### src/rtl/pem_pkg.sv
`default_nettype none
// +--------------------------------------------------------------------+
// | pem_pkg : shared types and helpers for the pulse edge timer        |
// | Rev 1.0 : initial release                                          |
// +--------------------------------------------------------------------+
package pem_pkg;

  localparam int PEM_CNT_W = 32;

  typedef enum logic [2:0] {
    ST_IDLE  = 3'd0,
    ST_ARM   = 3'd1,
    ST_MEAS  = 3'd2,
    ST_CLOSE = 3'd3,
    ST_DONE  = 3'd4
  } pem_state_e;

  // Increment that sticks at max_v instead of wrapping.
  function automatic logic [63:0] sat_inc(input logic [63:0] v, input logic [63:0] max_v);
    return (v >= max_v) ? max_v : v + 64'd1;
  endfunction

endpackage
`default_nettype wire

### src/rtl/sig_conditioner.sv
`default_nettype none
// +--------------------------------------------------------------------+
// | sig_conditioner : 2-FF synchroniser, FILT_LEN glitch filter, edges |
// | Rev 1.0 : initial release                                          |
// +--------------------------------------------------------------------+
module sig_conditioner #(
  parameter int FILT_LEN = 3
) (
  input  logic clk,
  input  logic rest,
  input  logic sig_in,
  output logic sig_f,
  output logic rise,
  output logic fall
);

  localparam int FW = (FILT_LEN < 2) ? 1 : $clog2(FILT_LEN);
  localparam logic [FW-1:0] CNT_LAST = FW'(FILT_LEN - 1);

  logic [1:0]    sync_q, sync_d;
  logic [FW-1:0] cnt_q, cnt_d;
  logic          sig_f_q, sig_f_d;
  logic          rise_q, rise_d;
  logic          fall_q, fall_d;
  logic          flip;

  // The strobes are registered alongside sig_f so a rise cycle always sees sig_f=1.
  always_comb begin
    sync_d  = {sync_q[0], sig_in};
    cnt_d   = '0;
    sig_f_d = sig_f_q;
    flip    = 1'b0;
    if (sync_q[1] != sig_f_q) begin
      if (cnt_q == CNT_LAST) begin
        sig_f_d = sync_q[1];
        flip    = 1'b1;
      end else begin
        cnt_d = cnt_q + FW'(1);
      end
    end
    rise_d = flip & sync_q[1];
    fall_d = flip & ~sync_q[1];
  end

  always_ff @(posedge clk or negedge rest) begin
    if (!rest) begin
      sync_q  <= '0;
      cnt_q   <= '0;
      sig_f_q <= 1'b0;
      rise_q  <= 1'b0;
      fall_q  <= 1'b0;
    end else begin
      sync_q  <= sync_d;
      cnt_q   <= cnt_d;
      sig_f_q <= sig_f_d;
      rise_q  <= rise_d;
      fall_q  <= fall_d;
    end
  end

  assign sig_f = sig_f_q;
  assign rise  = rise_q;
  assign fall  = fall_q;

endmodule
`default_nettype wire

### src/rtl/pulse_edge_timer.sv
`default_nettype none
// +--------------------------------------------------------------------+
// | pulse_edge_timer : reciprocal period / duty measurement core       |
// | Rev 1.0 : initial release                                          |
// +--------------------------------------------------------------------+
module pulse_edge_timer
  import pem_pkg::*;
#(
  parameter int CNT_W          = PEM_CNT_W,
  parameter int FILT_LEN       = 3,
  parameter int GATE_CYCLES    = 50000000,
  parameter int TIMEOUT_CYCLES = 100000000
) (
  input  logic             clk,
  input  logic             rest,
  input  logic             sig_in,
  input  logic             start,
  input  logic             abort,
  output logic             busy,
  output logic             done,
  output logic [CNT_W-1:0] cycles_cnt,
  output logic [CNT_W-1:0] ref_cnt,
  output logic [CNT_W-1:0] high_cnt,
  output logic             timeout,
  output logic             ovf
);

  localparam int GW = $clog2(GATE_CYCLES + 1);
  localparam int TW = $clog2(TIMEOUT_CYCLES + 1);
  localparam logic [GW-1:0]    GATE_V  = GW'(GATE_CYCLES);
  localparam logic [TW-1:0]    TO_V    = TW'(TIMEOUT_CYCLES);
  localparam logic [CNT_W-1:0] CNT_MAX = '1;

  function automatic logic [CNT_W-1:0] inc(input logic [CNT_W-1:0] v);
    return CNT_W'(sat_inc(64'(v), 64'(CNT_MAX)));
  endfunction

  logic sig_f, rise, unused_fall;

  sig_conditioner #(.FILT_LEN(FILT_LEN)) u_cond (
    .clk    (clk),
    .rest   (rest),
    .sig_in (sig_in),
    .sig_f  (sig_f),
    .rise   (rise),
    .fall   (unused_fall)
  );

  pem_state_e       state_q, state_d;
  logic [CNT_W-1:0] n_q, n_d, ref_q, ref_d, high_q, high_d;
  logic             ovf_i_q, ovf_i_d;
  logic [GW-1:0]    gate_q, gate_d, gate_nx;
  logic [TW-1:0]    tmr_q, tmr_d, tmr_nx;
  logic             gate_hit, tmr_hit, to_path, closing;

  logic             busy_q, busy_d, done_q, done_d, to_q, to_d, ovf_q, ovf_d;
  logic [CNT_W-1:0] cyc_out_q, cyc_out_d, ref_out_q, ref_out_d, high_out_q, high_out_d;

  // The gate timer is separate from ref so the window still closes when ref saturates.
  always_comb begin
    gate_nx  = (gate_q >= GATE_V) ? gate_q : gate_q + GW'(1);
    tmr_nx   = (tmr_q >= TO_V) ? tmr_q : tmr_q + TW'(1);
    gate_hit = (gate_nx >= GATE_V);
    tmr_hit  = (tmr_nx >= TO_V);
    closing  = rise && (((state_q == ST_MEAS) && gate_hit) || (state_q == ST_CLOSE));
  end

  always_ff @(posedge clk or negedge rest) begin
    if (!rest) state_q <= ST_IDLE;
    else       state_q <= state_d;
  end

  always_comb begin
    state_d = state_q;
    to_path = 1'b0;
    case (state_q)
      ST_IDLE:  if (start) state_d = ST_ARM;
      ST_ARM: begin
        if (rise) state_d = ST_MEAS;
        else if (tmr_hit) begin
          state_d = ST_DONE;
          to_path = 1'b1;
        end
      end
      ST_MEAS: begin
        if (closing)       state_d = ST_DONE;
        else if (gate_hit) state_d = ST_CLOSE;
      end
      ST_CLOSE: begin
        if (rise) state_d = ST_DONE;
        else if (tmr_hit) begin
          state_d = ST_DONE;
          to_path = 1'b1;
        end
      end
      ST_DONE:  state_d = ST_IDLE;
      default:  state_d = ST_IDLE;
    endcase
    if (abort && (state_q != ST_IDLE)) begin
      state_d = ST_IDLE;
      to_path = 1'b0;
    end
  end

  always_comb begin
    n_d     = n_q;
    ref_d   = ref_q;
    high_d  = high_q;
    ovf_i_d = ovf_i_q;
    gate_d  = gate_q;
    tmr_d   = tmr_q;
    case (state_q)
      ST_IDLE: begin
        if (start) begin
          n_d     = '0;
          ref_d   = '0;
          high_d  = '0;
          ovf_i_d = 1'b0;
          gate_d  = '0;
          tmr_d   = '0;
        end
      end
      ST_ARM: begin
        tmr_d = tmr_nx;
        if (rise) begin
          n_d     = '0;
          ref_d   = '0;
          high_d  = sig_f ? CNT_W'(1) : '0;
          ovf_i_d = 1'b0;
          gate_d  = '0;
          tmr_d   = '0;
        end
      end
      ST_MEAS, ST_CLOSE: begin
        ref_d   = inc(ref_q);
        ovf_i_d = ovf_i_q | (&ref_q);
        gate_d  = gate_nx;
        tmr_d   = (state_q == ST_CLOSE) ? tmr_nx : '0;
        if (rise) begin
          n_d     = inc(n_q);
          ovf_i_d = ovf_i_d | (&n_q);
        end
        if (sig_f && !closing) begin
          high_d  = inc(high_q);
          ovf_i_d = ovf_i_d | (&high_q);
        end
      end
      default: ;
    endcase
  end

  // Results are captured only on the edge into DONE so readback is stable while busy.
  always_comb begin
    cyc_out_d  = cyc_out_q;
    ref_out_d  = ref_out_q;
    high_out_d = high_out_q;
    to_d       = to_q;
    ovf_d      = ovf_q;
    done_d     = (state_d == ST_DONE);
    busy_d     = (state_d == ST_ARM) || (state_d == ST_MEAS) || (state_d == ST_CLOSE);
    if ((state_d == ST_DONE) && (state_q != ST_DONE)) begin
      if (to_path) begin
        cyc_out_d  = '0;
        ref_out_d  = '0;
        high_out_d = '0;
        to_d       = 1'b1;
        ovf_d      = 1'b0;
      end else begin
        cyc_out_d  = n_d;
        ref_out_d  = ref_d;
        high_out_d = high_d;
        to_d       = 1'b0;
        ovf_d      = ovf_i_d;
      end
    end
  end

  always_ff @(posedge clk or negedge rest) begin
    if (!rest) begin
      n_q        <= '0;
      ref_q      <= '0;
      high_q     <= '0;
      ovf_i_q    <= 1'b0;
      gate_q     <= '0;
      tmr_q      <= '0;
      busy_q     <= 1'b0;
      done_q     <= 1'b0;
      to_q       <= 1'b0;
      ovf_q      <= 1'b0;
      cyc_out_q  <= '0;
      ref_out_q  <= '0;
      high_out_q <= '0;
    end else begin
      n_q        <= n_d;
      ref_q      <= ref_d;
      high_q     <= high_d;
      ovf_i_q    <= ovf_i_d;
      gate_q     <= gate_d;
      tmr_q      <= tmr_d;
      busy_q     <= busy_d;
      done_q     <= done_d;
      to_q       <= to_d;
      ovf_q      <= ovf_d;
      cyc_out_q  <= cyc_out_d;
      ref_out_q  <= ref_out_d;
      high_out_q <= high_out_d;
    end
  end

  assign busy       = busy_q;
  assign done       = done_q;
  assign timeout    = to_q;
  assign ovf        = ovf_q;
  assign cycles_cnt = cyc_out_q;
  assign ref_cnt    = ref_out_q;
  assign high_cnt   = high_out_q;

endmodule
`default_nettype wire

### config.mk
export PLATFORM = asap7
export DESIGN_NAME = pulse_edge_timer
export DESIGN_NICKNAME = d
export VERILOG_FILES = /design/src/rtl/pem_pkg.sv /design/src/rtl/sig_conditioner.sv /design/src/rtl/pulse_edge_timer.sv
export SDC_FILE = /design/constraint.sdc
export NUM_CORES = 1
export LEC_CHECK = 0
export ABC_CLOCK_PERIOD_IN_PS = 695
export BUFFER_PORTS_ARGS = -buffer_cell BUFx4_ASAP7_75t_R
export CAP_MARGIN = 20
export CORE_ASPECT_RATIO = 1.25
export CORE_UTILIZATION = 29
export CORNER = TC
export CTS_BUF_LIST = BUFx4_ASAP7_75t_R
export CTS_CLUSTER_SIZE = 16
export DETAILED_ROUTE_END_ITERATION = 8
export SLEW_MARGIN = 30
export SYNTH_ARGS = -nofsm -noshare
export SYNTH_HDL_FRONTEND = slang
export SYNTH_SLANG_ARGS = --single-unit
### constraint.sdc
# times in ps, capacitances in fF
create_clock -name clk -period 695 [get_ports clk]
set_input_delay 69.5 -clock clk [delete_from_list [all_inputs] [get_ports clk]]
set_output_delay 69.5 -clock clk [all_outputs]
set_load 10 [all_outputs]
==> results of run 1 <==
what timing repair did:
item	in CTS	in global routing
setup endpoints to repair	0	0
endpoints found under the hold margin	81	0
hold buffers	6	0
power groups by stage:
stage	registers [mW]	clock network (mW)	logic, mW
finish	0.427	0.338	0.699
CTS	0.427	0.344	0.704
global route	0.430	0.361	0.727
global placement	0.435	0	0.697
detailed placement	0.436	0	0.703
floorplan	0.425	0	0.558
placed cells by master, fill, tap and decap left out, types with 6 or more instances in the layout:
| cell type | instances |
|---|---|
| DFFASRHQNx1 | 258 |
| TIEHIx1 | 258 |
| INVx1 | 209 |
| BUFx4 | 171 |
| AO21x1 | 97 |
| OR3x1 | 76 |
| OA21x2 | 72 |
| AO32x2 | 71 |
| OAI22x1 | 51 |
| OAI21x1 | 50 |
| OR2x2 | 47 |
| NOR2x1 | 46 |
| AOI21x1 | 42 |
| OR4x1 | 41 |
| NAND2x1 | 32 |
| AND3x1 | 32 |
| OR5x1 | 31 |
| AND2x2 | 30 |
| AO32x1 | 30 |
| XNOR2x2 | 21 |
| OA31x2 | 21 |
| AO221x1 | 15 |
| BUFx3 | 15 |
| AND4x1 | 11 |
| AO22x2 | 9 |
| INVx2 | 9 |
| NOR3x1 | 7 |
| BUFx2 | 6 |
critical path, stage by stage (launching register included):
cell and delay (ps):
DFFASRHQNx1 75, OR2x2 33, OR5x1 68, OAI22x1 45, AOI211x1 49, AND2x2 46
OR5x1 44, OR5x1 63, AO21x2 48, AND2x2 60, INVx3 61, OAI22x1 24
area by class of cell:
type	instances	share of cell area
clock buffers	68	0.0287
clock inverters	9	0.00217
inverters	210	0.0381
multi-input cells	865	0.399
flip-flops and latches	258	0.405
well taps	222	0.0268
tie cells	258	0.0467
repair buffers	128	0.0533
cell families (layout without fill, tap and decap cells):
family	Yosys count	after routing
buffers and inverters	324	415
AOI/OAI and AO/OA	481	481
xor gates and xnor gates	26	26
and+or+nand+nor	358	358
other	1	258
DFF	258	258
metal layers:
metal	GRT usage	up-vias	routed length, microns
M3	0.153	906	2630
M7	0	-	0
M4	0.0198	129	451
M6	0	0	0
M1	-	5570	-
M2	0.150	8937	1780
M5	0.0155	0	148
synthesized netlist by cell type (5+ instances only):
| cell type | count |
|---|---|
| DFFASRHQNx1 | 258 |
| INVx1 | 209 |
| AO21x1 | 98 |
| BUFx2 | 97 |
| OR3x1 | 76 |
| OA21x2 | 72 |
| AO32x2 | 71 |
| OAI22x1 | 51 |
| OAI21x1 | 50 |
| OR2x2 | 47 |
| NOR2x1 | 46 |
| AOI21x1 | 42 |
| OR4x1 | 41 |
| AND3x1 | 32 |
| NAND2x1 | 32 |
| OR5x1 | 31 |
| AND2x2 | 30 |
| AO32x1 | 30 |
| OA31x2 | 21 |
| XNOR2x2 | 21 |
| AO221x1 | 15 |
| AND4x1 | 11 |
| AO22x2 | 9 |
| BUFx6f | 9 |
| NOR3x1 | 7 |
| BUFx3 | 5 |
registers in the layout (all words and copies together) (netlist names), 2 cells and up:
name and count:
n_q 32, cycles_cnt 32, high_cnt 32, state_q 2, u_cond.cnt_q 2, high_q 32, gate_q 26, ref_cnt 32
u_cond.sync_q 2, tmr_q 27, ref_q 32
through the flow:
| stage | setup slack (ps) | area, sq um | hold slack, ps | cells |
|---|---|---|---|---|
| global route | 24.9 | 242 | 1.43 | 2018 |
| detailed placement | 54.5 | 234 | 47.6 | 1935 |
| global placement | 60.5 | 234 | 47.3 | 1935 |
| finish | 44.3 | 242 | 12.4 | 2018 |
| CTS | 51.4 | 242 | 5.14 | 2018 |
| floorplan | 125 | 224 | 46.6 | 1705 |
how the worst min path moves through the flow:
stage / start / end / slack, ps
2_1_floorplan: u_cond.sync_q[0] / u_cond.sync_q[1] / 47
3_3_place_gp: u_cond.sync_q[0] / u_cond.sync_q[1] / 47
3_5_place_dp: u_cond.sync_q[0] / u_cond.sync_q[1] / 48
4_1_cts: sig_in / u_cond.sync_q[0] / 5
5_1_grt: sig_in / u_cond.sync_q[0] / 1
6_report: sig_in / u_cond.sync_q[0] / 12
==> flow_summary_export.csv, run 1 <==
group,metric,value,unit
pwr,p_leak,177,nW
setup_path,start_kind,"register",
global_routing,grt_pass1_wl,7750,microns
pwr,p_int,802,uW
layout,multi_input_area,96.4,sq um
synthesis,synth_xor_area_frac,0.0197,
pwr,ir_drop,1.63,mV
synthesis,ys_warn_count,1,
clock_network,cts_sinks,258,
setup_path,r2r_slack,44,ps
clock_network,cts_buffers,46,
global_routing,gr-total-overflow,0,
clock_network,clockBufferDepth,3,
synthesis,synth_top_cells_by_area,"DFFASRHQNx1 (46%), AO32x2 (4.4%), INVx1 (4.3%)",
clock_network,cts_setup_buffers,0,
detailed_routing,drc,0,
timing,fin_crit_sh,0.936,
detailed_routing,wirelength,5010,microns
timing,hold_viol_final,0,
layout,seq_area,97.8,sq um
synthesis,yosysSeqAreaShare,0.460,
setup_path,crit_start,"tmr_q[22]",
die,rows,111,
run,maxCapViolCount,0,
layout,drive_above_1_share,0.275,
pwr,power_frac_seq,0.292,
detailed_routing,drtPass1Iterations,4,
clock_network,post_cts_resized,0,
pwr,power,1.46,mW
synthesis,yosys.area_share.simple,0.158,
global_routing,grt.total_usage,0.0699,
synthesis,ys_types,43,
synthesis,synth_comb_area_leader,"compound AO/OA/AOI/OAI gates",
clock_network,clock-root-buffer,"BUFx4",
pwr,p_sw_frac,0.452,
die,dieArea,846,sq um
global_routing,grt_max_degree,92,
synthesis,postSynthCellCount,1448,
layout,antenna_cells,0,
outcome,status,"complete, no violations",
worst_hold_path,min_path_cells,3,
setup_path,worstPathArrival,739,ps
layout,area_growth,13.6,%
setup_path,cp-end-kind,"register",
synthesis,yosys.area.top_type_share,0.460,
layout,nFillCells,3270,
timing,fmax,1540,MHz
detailed_routing,ant_nets,0,
timing,rsz0062_at_grt,"false",
synthesis,synth_fa_ha_area_frac,0,
setup_path,path_class,"register to register",
timing,final_max_slew_viol_count,0,
layout,fin_nets,1772,
setup_path,cp.required,783,ps
detailed_routing,vias,15500,
synthesis,ys_async_sr_fraction,1.00,
synthesis,ys_seq_elements,258,
timing,finalSetupViolCount,0,
die,die_h,32.3,microns
clock_network,cts_tree,"built",
die,initial_core_util,0.293,
synthesis,ys.flop_type,"DFFASRHQNx1",
placed_design,numPortBuffers,104,
layout,utilization,0.333,
die,ios,105,
detailed_routing,wl_per_cell,2.48,microns
timing,finalSetupTns,0,ps
pwr,p_comb_frac,0.478,
synthesis,synth_top_cell_by_area,"DFFASRHQNx1",
clock_network,clk_pin_slew,19,ps
timing,finalCriticalPeriod,651,ps
placed_design,dp_hpwl,3460,microns
die,core_region_area,725,sq um
setup_path,endpoint,"high_cnt[18]",
global_routing,grt_pass1_vias,14200,
pwr,p_per_area,6060,nW/um^2
setup_path,r2r-end,"high_cnt[18]",
detailed_routing,vias_per_cell,7.70,
detailed_routing,drt-initial-drc-count,458,
pwr,power.switching,661,uW
setup_path,rr_worst_depth,11,
synthesis,syn_area,213,sq um
clock_network,clk_latency,102,ps
timing,fin_skew,9.52,ps
setup_path,path_max_fanout,22,
die,die_w,26.2,microns
clock_network,htree_levels,2,
pwr,power_frac_clock,0.231,
setup_path,reg2reg_from,"tmr_q[22]",
synthesis,synth.avg_cell_area,0.147,sq um
timing,tightest_slew,194,ps
worst_hold_path,hold_path.class,"input port to register",
timing,slew_headroom,0.394,
placed_design,place_congestion,0.580,
synthesis,synth_compound_area_frac,0.275,
Note: power is estimated with default switching activity, not from simulation.
==> inputs of run 2 (changes only) <==
--- a/config.mk
+++ b/config.mk
@@ -6,7 +6,6 @@
 export NUM_CORES = 1
 export LEC_CHECK = 0
 export ABC_CLOCK_PERIOD_IN_PS = 695
-export BUFFER_PORTS_ARGS = -buffer_cell BUFx4_ASAP7_75t_R
 export CAP_MARGIN = 20
 export CORE_ASPECT_RATIO = 1.25
 export CORE_UTILIZATION = 29
@@ -14,6 +13,8 @@
 export CTS_BUF_LIST = BUFx4_ASAP7_75t_R
 export CTS_CLUSTER_SIZE = 16
 export DETAILED_ROUTE_END_ITERATION = 8
+export DONT_BUFFER_PORTS = 1
+export PLACE_DENSITY_LB_ADDON = 0.15
 export SLEW_MARGIN = 30
 export SYNTH_ARGS = -nofsm -noshare
 export SYNTH_HDL_FRONTEND = slang
==> run 2 against run 1 <==
  * Flip-flop and latch count stayed put
  * Critical path depth is 1 higher
  * Global-route usage grew 0.42 points
  * First-iteration DRC count shrank 24%
  * Sequential power about the same
==> flow_summary_export.csv, run 2 (synthesis results as in run 1) <==
group,metric,value,unit
timing,finalSetupTns,0,ps
outcome,status,"complete, no violations",
detailed_routing,drt-initial-drc-count,350,
global_routing,grt.total_usage,0.0742,
clock_network,clockBufferDepth,3,
setup_path,start_kind,"register",
layout,utilization,0.322,
setup_path,worstPathArrival,699,ps
setup_path,path_buf_inv,2,
timing,finalSetupViolCount,0,
setup_path,path_class,"register to register",
layout,area_growth,9.86,%
clock_network,post_cts_resized,0,
pwr,p_leak,163,nW
timing,fin_crit_sh,0.888,
setup_path,crit_family,"simple AND/OR/NAND/NOR gates",
detailed_routing,wl_per_cell,2.75,microns
clock_network,clk_pin_slew,19,ps
pwr,ir_drop,1.53,mV
layout,nFillCells,3430,
detailed_routing,route.m3.wl,2750,microns
detailed_routing,wl_m2,2000,microns
setup_path,path_max_fanout,66,
die,initial_core_util,0.293,
timing,worst_slack,78.2,ps
clock_network,cts_tree,"built",
die,die_h,32.3,microns
setup_path,max_stage_delay,84,ps
global_routing,grt_max_degree,158,
timing,finalCriticalPeriod,617,ps
pwr,p_per_area,6000,nW/um^2
pwr,power.switching,663,uW
timing,rsz0062_at_grt,"false",
clock_network,cts_setup_buffers,0,
die,die_w,26.2,microns
detailed_routing,dr_wl_m4,423,microns
timing,fmax,1620,MHz
placed_design,numPortBuffers,0,
pwr,power_frac_seq,0.303,
clock_network,clock-root-buffer,"BUFx4",
global_routing,gr-total-overflow,0,
setup_path,cp-end-kind,"register",
detailed_routing,drtPass1Iterations,4,
setup_path,crit_slowest_cell,"DFFASRHQNx1",
placed_design,place_congestion,0.543,
pwr,power,1.40,mW
detailed_routing,top_layer,"M5",
layout,fin_nets,1683,
detailed_routing,ant_nets,0,
timing,hold_viol_final,0,
setup_path,cp_cell_sequence,"OR5x1, OR4x1, OAI21x1, BUFx3, OR3x1, AND3x1, AND4x1, AOI21x1, OR4x1, AOI21x1, BUFx10, AO32x2",
run,maxCapViolCount,0,
die,rows,111,
global_routing,grt_pass1_vias,13500,
global_routing,grt_pass1_wl,7980,microns
pwr,p_comb_frac,0.445,
detailed_routing,wirelength,5330,microns
setup_path,cp.required,777,ps
layout,drive_above_1_share,0.239,
pwr,p_sw_frac,0.473,
detailed_routing,vias,15000,
layout,antenna_cells,0,
worst_hold_path,hold_path.class,"input port to register",
detailed_routing,drc,0,
placed_design,dp_slack,81.3,ps
pwr,p_int,738,uW
clock_network,cts_buffers,47,
placed_design,dp_hpwl,3540,microns
timing,final_max_slew_viol_count,0,
clock_network,clk_latency,105,ps
clock_network,cts_sinks,258,
pwr,power_frac_clock,0.252,
timing,fin_skew,9.64,ps
detailed_routing,vias_per_cell,7.75,
clock_network,htree_levels,2,
layout,final_cell_mix,"DFFASRHQNx1 (258), TIEHIx1 (258), INVx1 (209), AO21x1 (97), OR3x1 (76)",
die,core_region_area,725,sq um
timing,slew_headroom,0.390,
die,ios,105,
die,dieArea,846,sq um
timing,tightest_slew,195,ps
## run 2: changes by cell type in the layout (fill, tap and decap cells not counted), sizes merged
cell / previous run / this run
BUF: 196 / 107
INV: 219 / 224
## run 2: power groups by stage
| stage | sequential (mW) | combinational [mW] | clock, mW |
|---|---|---|---|
| global placement | 0.435 | 0.611 | 0 |
| floorplan | 0.425 | 0.558 | 0 |
| detailed placement | 0.434 | 0.626 | 0 |
| CTS | 0.426 | 0.629 | 0.363 |
| finish | 0.425 | 0.623 | 0.353 |
| global route | 0.429 | 0.652 | 0.380 |
## run 2: metal layers
| metal | vias to the layer above | GRT usage |
|---|---|---|
| M7 | - | 0 |
| M6 | 0 | 0 |
| M5 | 0 | 0.0169 |
| M4 | 139 | 0.0248 |
| M3 | 658 | 0.158 |
| M2 | 8805 | 0.160 |
| M1 | 5396 | - |
## run 2: final timing paths
path                                         end  cells past startpoint  slack, ps              from
worst max register to register       ref_cnt[10]                     12         78        gate_q[23]
worst min-delay path                   tmr_q[17]                      3         17             start
max in group asynchronous              ref_q[14]                      7        501              rest
worst min register to register  u_cond.sync_q[1]                      1         43  u_cond.sync_q[0]
min in group asynchronous               tmr_q[2]                      5         25              rest
worst max-delay path                 ref_cnt[10]                     12         78        gate_q[23]
## run 2: cell type report
class	instances	area (sq um)	area share
flip-flops and latches	258	97.8	0.419
multi-input cells	865	96.4	0.413
tie cells	258	11.3	0.0483
inverters	210	9.21	0.0394
clock buffers	69	7.04	0.0301
well taps	222	6.47	0.0277
repair buffers	38	4.52	0.0193
clock inverters	14	0.846	0.00362
## run 2: tightest hold or removal path: stages
cell	delay, ps
OAI21x1	8
BUFx3	28
AO22x1	27
## run 2: per-stage QoR
step	instance area [sq um]	instances	hold WS, ps
floorplan	224	1705	46.6
global placement	223	1834	49.9
detailed placement	224	1836	48.5
CTS	233	1932	0.993
global route	234	1934	5.10
finish	234	1934	16.7
## run 2: what timing repair did
item / 4_1_cts / 5_1_grt
endpoints found under the hold margin: 164 / 1
hold buffers: 13 / 1
endpoints found under the setup margin: 0 / 0
==> inputs of run 3 (changes only) <==
--- a/config.mk
+++ b/config.mk
@@ -5,7 +5,7 @@
 export SDC_FILE = /design/constraint.sdc
 export NUM_CORES = 1
 export LEC_CHECK = 0
-export ABC_CLOCK_PERIOD_IN_PS = 695
+export ABC_CLOCK_PERIOD_IN_PS = 560
 export CAP_MARGIN = 20
 export CORE_ASPECT_RATIO = 1.25
 export CORE_UTILIZATION = 29
==> constraint.sdc (replaced) <==
# times in ps, capacitances in fF
create_clock -name clk -period 560 [get_ports clk]
set_input_delay 56 -clock clk [delete_from_list [all_inputs] [get_ports clk]]
set_output_delay 56 -clock clk [all_outputs]
set_load 10 [all_outputs]
==> run 3 against run 2 <==
  * Maximum frequency is 13% higher
  * Register-to-register slack worse by 64 ps
  * Core utilization is 0.85 points higher
  * Final cell count rose by 3.6%
  * Largest cell class unchanged
==> flow_summary_export.csv, run 3 (synthesis results as in run 1) <==
group,metric,value,unit
timing,finalSetupViolCount,0,
setup_path,cp-end-kind,"register",
clock_network,clock-root-buffer,"BUFx4",
worst_hold_path,hold_path.class,"input port to register",
setup_path,cp.required,650,ps
pwr,ir_drop,2.08,mV
placed_design,numPortBuffers,0,
timing,fin_crit_sh,0.975,
layout,area_growth,12.8,%
timing,hold_viol_final,0,
pwr,p_per_area,7210,nW/um^2
die,dieArea,846,sq um
timing,final_max_slew_viol_count,0,
clock_network,cts_tree,"built",
global_routing,grt.total_usage,0.0755,
detailed_routing,vias,15400,
setup_path,path_class,"register to register",
setup_path,worstPathArrival,636,ps
clock_network,clockBufferDepth,3,
timing,whs,16.0,ps
timing,fin_skew,8.19,ps
timing,tightest_slew,204,ps
global_routing,gr-total-overflow,0,
die,die_h,32.3,microns
layout,utilization,0.331,
global_routing,grt_pass1_wl,8130,microns
timing,fmax,1830,MHz
detailed_routing,wl_m2,1960,microns
clock_network,cts_buffers,47,
die,initial_core_util,0.293,
detailed_routing,route.m3.wl,2810,microns
detailed_routing,drt-initial-drc-count,409,
die,die_w,26.2,microns
detailed_routing,wl_per_cell,2.69,microns
outcome,status,"complete, no violations",
clock_network,clk_pin_slew,18,ps
layout,antenna_cells,0,
pwr,p_leak,178,nW
setup_path,path_max_fanout,18,
global_routing,grt_max_degree,224,
placed_design,place_congestion,0.562,
worst_hold_path,min_path_cells,3,
clock_network,cts_sinks,258,
setup_path,rr_worst_depth,12,
setup_path,start_kind,"register",
layout,final_area,240,sq um
run,maxCapViolCount,0,
timing,finalCriticalPeriod,546,ps
detailed_routing,wirelength,5400,microns
detailed_routing,drc,0,
detailed_routing,ant_nets,0,
clock_network,clk_latency,104,ps
layout,fin_nets,1762,
placed_design,place_area,230,sq um
layout,nFillCells,3407,
detailed_routing,vias_per_cell,7.69,
die,rows,111,
layout,drive_above_1_share,0.270,
detailed_routing,dr_wl_m4,430,microns
clock_network,htree_levels,2,
die,core_region_area,725,sq um
detailed_routing,drtPass1Iterations,5,
die,ios,105,
layout,final_cell_mix,"DFFASRHQNx1 (258), TIEHIx1 (258), INVx1 (209), AO21x1 (97), BUFx3 (92)",
global_routing,grt_pass1_vias,13900,
placed_design,dp_hpwl,3730,microns
timing,rsz0062_at_grt,"false",
timing,slew_headroom,0.363,
## run 3: cell count changes in the layout (fill, tap and decap cells not counted)
cell,before,now
OR3x2,0,1
OR4x1,41,40
BUFx4f,0,1
BUFx4,69,63
BUFx3,16,92
BUFx2,14,16
OR3x1,76,75
INVx2,12,8
OR4x2,0,1
INVx3,3,4
## run 3: area by class of cell
cell class              count  area (sq um)  area share
clock inverters            11         0.685     0.00286
inverters                 210          9.21      0.0384
well taps                 222          6.47      0.0270
repair buffers            117          11.4      0.0477
tie cells                 258          11.3      0.0471
multi-input cells         865          96.5       0.402
clock buffers              63          6.43      0.0268
flip-flops and latches    258          97.8       0.408
## run 3: path summary, 6_finish.rpt
kind,slack (ps),endpoint,startpoint
worst max-delay path,14,high_cnt[5],gate_q[3]
min in group asynchronous,20,gate_q[8],rest
worst min-delay path,16,busy,start
max in group asynchronous,423,tmr_q[1],rest
worst max register to register,14,high_cnt[5],gate_q[3]
worst min register to register,47,u_cond.sync_q[1],u_cond.sync_q[0]
## run 3: layer usage
metal  part of all wire  vias up  GRT usage
M7                    0        -          0
M6                    0        0          0
M5                0.035        4     0.0199
M4                0.080      168     0.0234
M3                 0.52      727      0.164
M2                 0.36     8968      0.160
M1                    -     5545          -
## run 3: metrics by stage
stage | total power [mW] | worst slack, ps | setup TNS (ps) | cells
final | 1.73 | 13.8 | 0 | 2004
after global routing | 1.80 | 0.0457 | 0 | 2004
after CTS | 1.75 | 6.16 | 0 | 1991
after detailed placement | 1.33 | 11.3 | 0 | 1904
after global placement | 1.33 | 15.3 | 0 | 1904
after floorplan | 1.22 | -3.81 | -165 | 1705
## run 3: critical path, cell delays in order, from the launching register on
cell,delay [ps]
DFFASRHQNx1,66
OR4x1,46
OR4x2,58
OR4x1,58
OA31x2,34
NOR3x1,14
AND5x1,50
AOI21x1,20
OR4x1,52
BUFx3,28
AND2x2,26
INVx3,35
OAI22x1,25
## run 3: timing repair
action	CTS	global route
pin swaps	0	7
setup endpoints to repair	1	44
setup buffers	0	8
hold buffers	13	3
resized for setup	1	2
endpoints found under the hold margin	267	25
## run 3: report_power, final
part	switching, mW	internal (mW)
Sequential	0.0428	0.485
Clock	0.206	0.204
Combinational	0.569	0.222
